### config.mk
export PLATFORM = asap7
export DESIGN_NAME = serial_subtractor
export DESIGN_NICKNAME = d
export VERILOG_FILES = /design/src/rtl/serial_arith_defs.sv /design/src/rtl/full_subtractor_serial.sv /design/src/rtl/serial_subtractor.sv
export SDC_FILE = /design/constraint.sdc
export NUM_CORES = 1
export LEC_CHECK = 0
export BUFFER_PORTS_ARGS = -buffer_cell BUFx4_ASAP7_75t_R
export CAP_MARGIN = 30
export CORE_UTILIZATION = 35
export CORNER = WC
export CTS_CLUSTER_SIZE = 10
export DETAILED_ROUTE_END_ITERATION = 8
export GPL_TIMING_DRIVEN = 1
export PLACE_DENSITY_LB_ADDON = 0.08
export SLEW_MARGIN = 20
export SYNTH_ARGS = -nofsm -noshare
export SYNTH_HDL_FRONTEND = slang
export SYNTH_SLANG_ARGS = --single-unit
### constraint.sdc
# times in ps, capacitances in fF
create_clock -name clk -period 457 [get_ports clk]
set_input_delay 45.7 -clock clk [delete_from_list [all_inputs] [get_ports clk]]
set_output_delay 45.7 -clock clk [all_outputs]
set_load 5 [all_outputs]
### src/rtl/serial_arith_defs.sv
// Shared definitions for the bit-serial adder/subtractor datapaths:
// FSM state encodings and the default operand width used by their benches.
package serial_arith_defs;

  typedef enum logic [1:0] {
    ST_IDLE  = 2'd0,
    ST_SHIFT = 2'd1,
    ST_DONE  = 2'd2
  } state_t;

  localparam int SERIAL_WIDTH = 4;

  // Width of a bit counter that must reach w without wrapping
  function automatic int count_width(input int w);
    return (w < 1) ? 1 : $clog2(w + 1);
  endfunction

endpackage

### src/rtl/full_subtractor_serial.sv
// Combinational one-bit subtractor cell: computes x - y - bin.
module full_subtractor_serial (
  input  logic x,
  input  logic y,
  input  logic bin,
  output logic diff,
  output logic bout
);

  assign diff = x ^ y ^ bin;
  assign bout = (~x & y) | (~(x ^ y) & bin);

endmodule

### src/rtl/serial_subtractor.sv
// Bit-serial unsigned subtractor (a - b, LSB first) with start/busy/done
// sequencing, parallel operand load and parallel result collection.
module serial_subtractor
  import serial_arith_defs::*;
#(
  parameter int WIDTH = SERIAL_WIDTH
) (
  input  logic             clk,
  input  logic             rst,
  input  logic             start,
  input  logic [WIDTH-1:0] a,
  input  logic [WIDTH-1:0] b,
  output logic             busy,
  output logic             diff_bit,
  output logic             borrow_bit,
  output logic [WIDTH-1:0] result,
  output logic             borrow_out,
  output logic             done
);

  localparam int CW = count_width(WIDTH);
  localparam logic [CW-1:0] LAST_CNT = CW'(WIDTH - 1);
  localparam logic [CW-1:0] CNT_ONE  = CW'(1);

  state_t           state_r;
  logic [WIDTH-1:0] a_sr_r;
  logic [WIDTH-1:0] b_sr_r;
  logic [WIDTH-1:0] result_r;
  logic [CW-1:0]    count_r;
  logic             borrow_ff_r;
  logic             borrow_out_r;
  logic             busy_r;
  logic             done_r;

  logic             cell_diff_s;
  logic             cell_bout_s;
  logic             diff_bit_s;
  logic             borrow_bit_s;
  logic [WIDTH:0]   result_ext_s;

  full_subtractor_serial u_cell (
    .x    (a_sr_r[0]),
    .y    (b_sr_r[0]),
    .bin  (borrow_ff_r),
    .diff (cell_diff_s),
    .bout (cell_bout_s)
  );

  // Serial outputs only show the bit cell while shifting
  always_comb begin
    diff_bit_s   = 1'b0;
    borrow_bit_s = 1'b0;
    if (state_r == ST_SHIFT) begin
      diff_bit_s   = cell_diff_s;
      borrow_bit_s = cell_bout_s;
    end else begin
      diff_bit_s   = 1'b0;
      borrow_bit_s = 1'b0;
    end
  end

  // New difference bit enters at the MSB; works for WIDTH == 1 as well
  assign result_ext_s = {diff_bit_s, result_r};

  // Sequencing FSM, operand shift registers, borrow FF, counter and result
  always_ff @(posedge clk) begin
    if (!rst) begin
      state_r      <= ST_IDLE;
      a_sr_r       <= {WIDTH{1'b0}};
      b_sr_r       <= {WIDTH{1'b0}};
      result_r     <= {WIDTH{1'b0}};
      count_r      <= {CW{1'b0}};
      borrow_ff_r  <= 1'b0;
      borrow_out_r <= 1'b0;
      busy_r       <= 1'b0;
      done_r       <= 1'b0;
    end else begin
      case (state_r)
        ST_IDLE, ST_DONE: begin
          if (start) begin
            state_r      <= ST_SHIFT;
            a_sr_r       <= a;
            b_sr_r       <= b;
            result_r     <= {WIDTH{1'b0}};
            count_r      <= {CW{1'b0}};
            borrow_ff_r  <= 1'b0;
            borrow_out_r <= 1'b0;
            busy_r       <= 1'b1;
            done_r       <= 1'b0;
          end else begin
            state_r <= state_r;
          end
        end
        ST_SHIFT: begin
          result_r    <= result_ext_s[WIDTH:1];
          borrow_ff_r <= borrow_bit_s;
          a_sr_r      <= a_sr_r >> 1;
          b_sr_r      <= b_sr_r >> 1;
          count_r     <= count_r + CNT_ONE;
          if (count_r == LAST_CNT) begin
            state_r      <= ST_DONE;
            borrow_out_r <= borrow_bit_s;
            busy_r       <= 1'b0;
            done_r       <= 1'b1;
          end else begin
            state_r <= ST_SHIFT;
          end
        end
        default: begin
          state_r <= ST_IDLE;
          busy_r  <= 1'b0;
          done_r  <= 1'b0;
        end
      endcase
    end
  end

  assign busy       = busy_r;
  assign done       = done_r;
  assign result     = result_r;
  assign borrow_out = borrow_out_r;
  assign diff_bit   = diff_bit_s;
  assign borrow_bit = borrow_bit_s;

endmodule

==> results of run 1 <==
==> cells in the final DEF (no fill, tap or decap), drive strengths merged <==
master and instances:
INV 18, OA211 4, AND2 11, OR3 2
AOI22 1, OA21 13, DFFHQN 21, OR2 1
AO21 5, AND3 8, NOR2 4, FA 1
AOI21 2, OAI21 2, NAND2 4, AO32 7
XOR2 1, BUF 24
==> worst max-delay path, cell delays in order (launching register included) <==
cell and delay, ps:
DFFHQNx2_ASAP7_75t_R 143, NAND2x2_ASAP7_75t_R 68, NOR2x1_ASAP7_75t_R 39, BUFx4_ASAP7_75t_R 56
==> kinds of logic after synthesis <==
group                      share of synthesized area, %
AOI/OAI and AO/OA                                  23.9
adders and majority gates                          1.33
and+or+nand+nor                                    20.1
DFF                                                39.9
buffers and inverters                              13.7
xor gates and xnor gates                           1.04
==> cell usage after synthesis <==
cell type	number	area (um2)
DFFHQNx1_ASAP7_75t_R	21	6.12
INVx1_ASAP7_75t_R	17	0.744
OA21x2_ASAP7_75t_R	13	1.33
AND3x1_ASAP7_75t_R	8	0.700
AO32x1_ASAP7_75t_R	7	0.816
AND2x4_ASAP7_75t_R	6	0.875
AND2x2_ASAP7_75t_R	5	0.437
BUFx6f_ASAP7_75t_R	5	0.729
AO21x1_ASAP7_75t_R	4	0.350
NOR2x1_ASAP7_75t_R	4	0.350
OA211x2_ASAP7_75t_R	4	0.467
BUFx2_ASAP7_75t_R	3	0.219
AOI21x1_ASAP7_75t_R	2	0.233
NAND2x1_ASAP7_75t_R	2	0.175
NAND2x2_ASAP7_75t_R	2	0.292
OAI21x1_ASAP7_75t_R	2	0.233
OR3x1_ASAP7_75t_R	2	0.175
AO21x2_ASAP7_75t_R	1	0.102
AOI22x1_ASAP7_75t_R	1	0.146
BUFx12f_ASAP7_75t_R	1	0.262
BUFx3_ASAP7_75t_R	1	0.0875
FAx1_ASAP7_75t_R	1	0.204
INVx2_ASAP7_75t_R	1	0.0583
OR2x2_ASAP7_75t_R	1	0.0875
XOR2x2_ASAP7_75t_R	1	0.160
==> repair_timing <==
item	in CTS	in global routing
setup buffers	1	0
endpoints found under the setup margin	1	1
gates resized for setup	1	1
==> through the flow <==
step,area (um2),cells
floorplan,15.4,115
global placement,17.4,172
detailed placement,17.4,172
CTS,17.8,177
global route,17.8,177
finish,17.8,177
==> registers in the layout, indices dropped and copies added (netlist names) <==
name,count
busy,1
a_sr_r,4
b_sr_r,4
borrow_ff_r,1
done,1
state_r,2
count_r,3
result,4
borrow_out,1
==> final cells by class <==
class,count,share of cell area (%)
inverters,18,4.51
well taps,48,7.87
clock buffers,4,1.64
multi-input cells,66,40.1
repair buffers,20,11.3
flip-flops and latches,21,34.6
==> power groups by stage <==
| stage | Sequential (mW) | Combinational, mW | Clock, mW |
|---|---|---|---|
| global route | 0.0498 | 0.0276 | 0.0218 |
| CTS | 0.0496 | 0.0265 | 0.0205 |
| finish | 0.0496 | 0.0263 | 0.0203 |
| global placement | 0.0521 | 0.0255 | 0 |
| floorplan | 0.0513 | 0.0246 | 0 |
| detailed placement | 0.0521 | 0.0254 | 0 |
==> per-layer routing <==
metal	wire length [um]	vias to the layer above	global-route usage [%]
M1	-	406	-
M2	110	503	9.75
M3	119	35	8.43
M4	20	13	2.29
M5	11	0	1.88
M6	0	0	0
M7	0	-	0
==> path summary, 6_finish.rpt <==
kind | to | slack (ps) | cells after the start | startpoint
hold reg to reg | busy | 79 | 1 | busy
hold / removal | state_r[0] | 20 | 3 | start
setup reg to reg | result[1] | 84 | 5 | state_r[0]
setup / recovery | borrow_bit | 32 | 3 | state_r[1]
==> results.json, run 1 <==
{
  "run_status": "complete, no violations",
  "initial_utilization_pct": 36.0,
  "maxClockFrequency_mhz": 2350,
  "hold_violations": 0,
  "globalRoute.totalOverflow": 0,
  "syn_to_final_growth_pct": 15.9,
  "wire_length_of_the_first_global_routing_pass_um": 428,
  "power_report.internal_total_mw": 0.0674,
  "worst-setup-path-type": "flop to output pin",
  "seq_area_frac_synth_pct": 39.9,
  "slew_headroom_pct": 68.5,
  "tns_ps": 0,
  "cellPowerDensity_mw_per_mm2": 5410,
  "critical_path.endpoint_type": "output pin",
  "cts_hold_repair.buffers": 0,
  "drt-pass1-iter-count": 2,
  "drc": 0,
  "post-route-util_pct": 41.7,
  "io_buffer_count": 19,
  "tritoncts": "built",
  "insertedDiodeCount": 0,
  "slew_violations": 0,
  "timing.hold.ws_ps": 20.0,
  "sequentialPowerShare_pct": 51.6,
  "clk_pin_slew_ps": 54,
  "core.rowCount": 24,
  "layout_min_cycle_time_ps": 425,
  "net_count_of_the_mapped_netlist": 127,
  "globalRouteTotalUtil_pct": 4.56,
  "finalWorstSetupSlack_ps": 32.2,
  "fillerInstances": 238,
  "yosysWarningCount": 1,
  "synth.avg_cell_area_um2": 0.134,
  "dp_hpwl_um": 188,
  "detail_route.vias_per_cell": 5.41,
  "timing_worst_slew_pin_value_ps": 101,
  "syn_inst": 115,
  "postRouteWirelength_um": 261,
  "placeable_area_um2": 42.7,
  "setup_viol": 0,
  "p_leak_nw": 232,
  "worst-endpoint-arrival_ps": 379,
  "numClockSinks": 21,
  "number_of_max_capacitance_violations_reported": 0,
  "fp.dieH_um": 8.62,
  "totalPowerFinal_mw": 0.0962,
  "final_layout_size_suffix_gt1_share_pct": 46.5,
  "htree_num_levels": 1,
  "ys_ff_latch": 21,
  "deepest_clock_path_buffer_count": 2,
  "detail_route.iter0.violations": 2,
  "routed-via-count": 957,
  "clock-root-buffer": "BUFx2_ASAP7_75t_R",
  "timing.critical_path.required_ps": 411,
  "grt_setup_unrepaired": "false",
  "die_width_um": 8.62,
  "timing.critical_path.from_type": "flop",
  "crit_fanout": 14,
  "detail_route.wl_per_cell_um": 1.47,
  "clock_latency_ps": 72,
  "timing.hold.worst.class": "primary input to flop",
  "layout.area.seq_um2": 6.15,
  "synthesis.area_um2": 15.4,
  "max-vdd-ir-drop_mv": 1.46,
  "swShare_pct": 29.7,
  "cts_inserted_buffers": 3,
  "p_clk_share_pct": 21.1,
  "maximum_number_of_pins_on_one_net_before_global_route_repair": 23,
  "combinationalPowerShare_pct": 27.4,
  "ioPinCount": 20,
  "final_net_count": 142,
  "globalplace.congestion": 0.480,
  "multiInputGateArea_um2": 7.13,
  "grt_pass1_vias": 988,
  "netlist-cell-type-count": 25,
  "ratio_of_final_minimum_period_to_clock_period_pct": 93.0,
  "preCtsSetupSlack_ps": 48.1,
  "postRouteAntennaNets": 0,
  "net_load_switching_power_mw": 0.0286,
  "dieArea_um2": 74.4,
  "fin_worst_skew_ps": 8.15
}
Power figures use the tool's default switching activity.
==> inputs of run 2 (changes only) <==
--- a/config.mk
+++ b/config.mk
@@ -16,4 +16,6 @@
 export SLEW_MARGIN = 20
 export SYNTH_ARGS = -nofsm -noshare
 export SYNTH_HDL_FRONTEND = slang
+export SYNTH_HIERARCHICAL = 1
+export SYNTH_MINIMUM_KEEP_SIZE = 0
 export SYNTH_SLANG_ARGS = --single-unit
==> results.json, run 2 <==
{
  "routed-via-count": 1153,
  "initial_utilization_pct": 37.0,
  "synth.cells.most_frequent": "21 x DFFHQNx1_ASAP7_75t_R, 20 x INVx1_ASAP7_75t_R, 17 x OA211x2_ASAP7_75t_R, 17 x OA21x2_ASAP7_75t_R, 12 x AND3x1_ASAP7_75t_R",
  "layout.area.seq_um2": 6.12,
  "dp_hpwl_um": 197,
  "r2r.worst_path.cells": 4,
  "cellPowerDensity_mw_per_mm2": 4330,
  "number_of_max_capacitance_violations_reported": 0,
  "io_buffer_count": 19,
  "post-cts-setup-buffers": 0,
  "ratio_of_final_minimum_period_to_clock_period_pct": 89.3,
  "detail_route.vias_per_cell": 6.13,
  "timing_worst_slew_pin_value_ps": 101,
  "ys_ff_latch": 21,
  "grt_setup_unrepaired": "false",
  "dieArea_um2": 76.9,
  "top_usage_layer": "M2",
  "synthesis.area_um2": 16.1,
  "place_area_um2": 18.3,
  "totalPowerFinal_mw": 0.0806,
  "fin_worst_skew_ps": 5.61,
  "tns_ps": 0,
  "worst-endpoint-arrival_ps": 362,
  "synth.area.top_cells": "DFFHQNx1_ASAP7_75t_R 38%, OA211x2_ASAP7_75t_R 12%, OA21x2_ASAP7_75t_R 11%",
  "hold_violations": 0,
  "clk_pin_slew_ps": 60,
  "fillerInstances": 229,
  "wire_length_of_the_first_global_routing_pass_um": 511,
  "cts_hold_repair.buffers": 0,
  "deepest_clock_path_buffer_count": 2,
  "critical_path.endpoint_type": "output pin",
  "final_layout_size_suffix_gt1_share_pct": 50.7,
  "net_count_of_the_mapped_netlist": 140,
  "yosysMostFrequentCell": "DFFHQNx1_ASAP7_75t_R",
  "timing.critical_path.required_ps": 411,
  "m3_usage_pct": 10.4,
  "finalWorstSetupSlack_ps": 49.1,
  "maximum_number_of_pins_on_one_net_before_global_route_repair": 22,
  "synthArstFlopShare_pct": 0,
  "slew_headroom_pct": 68.3,
  "netlist-cell-type-count": 23,
  "gr_layer_usage_m4_pct": 1.55,
  "layout_min_cycle_time_ps": 408,
  "timing.critical_path.from_type": "flop",
  "synth_area_leader_cell": "DFFHQNx1_ASAP7_75t_R",
  "synth.avg_cell_area_um2": 0.125,
  "htree_num_levels": 1,
  "clock-root-buffer": "BUFx2_ASAP7_75t_R",
  "numClockSinks": 21,
  "mostFrequentLayoutCell": "DFFHQNx1_ASAP7_75t_R",
  "insertedDiodeCount": 0,
  "preCtsSetupSlack_ps": 136,
  "seq_area_frac_synth_pct": 38.1,
  "synth.top_cell.area_share_pct": 38.1,
  "syn_to_final_growth_pct": 16.0,
  "globalplace.congestion": 0.476,
  "run_status": "complete, no violations",
  "dominantRegCellSynth": "DFFHQNx1_ASAP7_75t_R",
  "maxClockFrequency_mhz": 2450,
  "global_route.usage.m2_pct": 11.6,
  "drc": 0,
  "cts_inserted_buffers": 3,
  "crit_fanout": 2,
  "postRouteWirelength_um": 295,
  "reg2reg_setup_slack_ps": 129,
  "finalInstanceArea_um2": 18.6,
  "final_net_count": 153,
  "fp.dieH_um": 8.77,
  "globalRoute.totalOverflow": 0,
  "drt-pass1-iter-count": 2,
  "timing.hold.worst.class": "primary input to flop",
  "multiInputGateArea_um2": 7.51,
  "grt_pass1_vias": 1155,
  "layout.cells.most_common_list": "21 x DFFHQNx1_ASAP7_75t_R, 20 x INVx1_ASAP7_75t_R, 19 x BUFx4_ASAP7_75t_R",
  "worst-setup-path-type": "flop to output pin",
  "p_leak_nw": 249,
  "max-vdd-ir-drop_mv": 1.29,
  "placeable_area_um2": 43.4,
  "ctsResizeCount": 0,
  "ioPinCount": 20,
  "die_width_um": 8.77,
  "core.rowCount": 24,
  "detail_route.wl_per_cell_um": 1.57,
  "slew_violations": 0,
  "hold_depth": 2,
  "postRouteAntennaNets": 0,
  "detail_route.iter0.violations": 37,
  "clock_latency_ps": 70,
  "tritoncts": "built",
  "yosysWarningCount": 33,
  "syn_inst": 128,
  "globalRouteTotalUtil_pct": 5.21,
  "setup_viol": 0
}
[run 2: changes by cell type after synthesis, moves of 2 or more]
| cell | delta |
|---|---|
| AND4x1_ASAP7_75t_R | +2 |
| INVx3_ASAP7_75t_R | +2 |
| OA211x2_ASAP7_75t_R | +13 |
| AO21x1_ASAP7_75t_R | -4 |
| INVx1_ASAP7_75t_R | +3 |
| AND2x4_ASAP7_75t_R | -6 |
| BUFx3_ASAP7_75t_R | +2 |
| BUFx2_ASAP7_75t_R | +5 |
| OA21x2_ASAP7_75t_R | +4 |
| NOR2x1_ASAP7_75t_R | -3 |
| AND2x2_ASAP7_75t_R | -3 |
| OAI21x1_ASAP7_75t_R | -2 |
| AND3x1_ASAP7_75t_R | +4 |
| BUFx6f_ASAP7_75t_R | -2 |
[run 2: cell families (layout without fill, tap and decap cells)]
family          count (synthesis)  count (layout)  synth area share, %
compound gates                 44              44                 31.8
buf+inv                        38              50                 15.1
simple gates                   24              24                 13.7
flops                          21              21                 38.1
fa+ha+maj                       1               1                 1.27
[run 2: critical path, stage by stage, from the launching register on]
cell and delay, ps:
DFFHQNx1_ASAP7_75t_R 85, INVx1_ASAP7_75t_R 27, INVx3_ASAP7_75t_R 16, FAx1_ASAP7_75t_R 78, AND3x1_ASAP7_75t_R 36, BUFx4_ASAP7_75t_R 48
[run 2: area by class of cell]
class	count	share of cell area, %
clock buffer	4	1.57
inverter	24	6.11
sequential	21	32.9
tap	48	7.52
timing repair buffer	22	11.6
multi-input combinational	69	40.3
[run 2: worst paths after layout]
kind	start	end
max	a_sr_r[0]	diff_bit
min	rst	count_r[0]
max reg2reg	state_r[0]	b_sr_r[0]
min reg2reg	done	done
[run 2: where the power goes]
group / switching [mW] / internal (mW)
combinational: 0.00716 / 0.00713
sequential: 0.000890 / 0.0447
clock: 0.0135 / 0.00696
[run 2: per-layer routing]
layer  up-vias  wire (um)
M7           -          0
M5           0          9
M6           0          0
M3          57        140
M1         463          -
M2         620        126
M4          13         19
[run 2: per-stage QoR]
stage                     cells  hold slack [ps]  util [%]
after global routing        188             29.0      42.9
after CTS                   188             31.7      42.9
after floorplan             128             79.3         -
final                       188             33.0      42.9
after detailed placement    184              115      42.2
after global placement      184              115      42.2
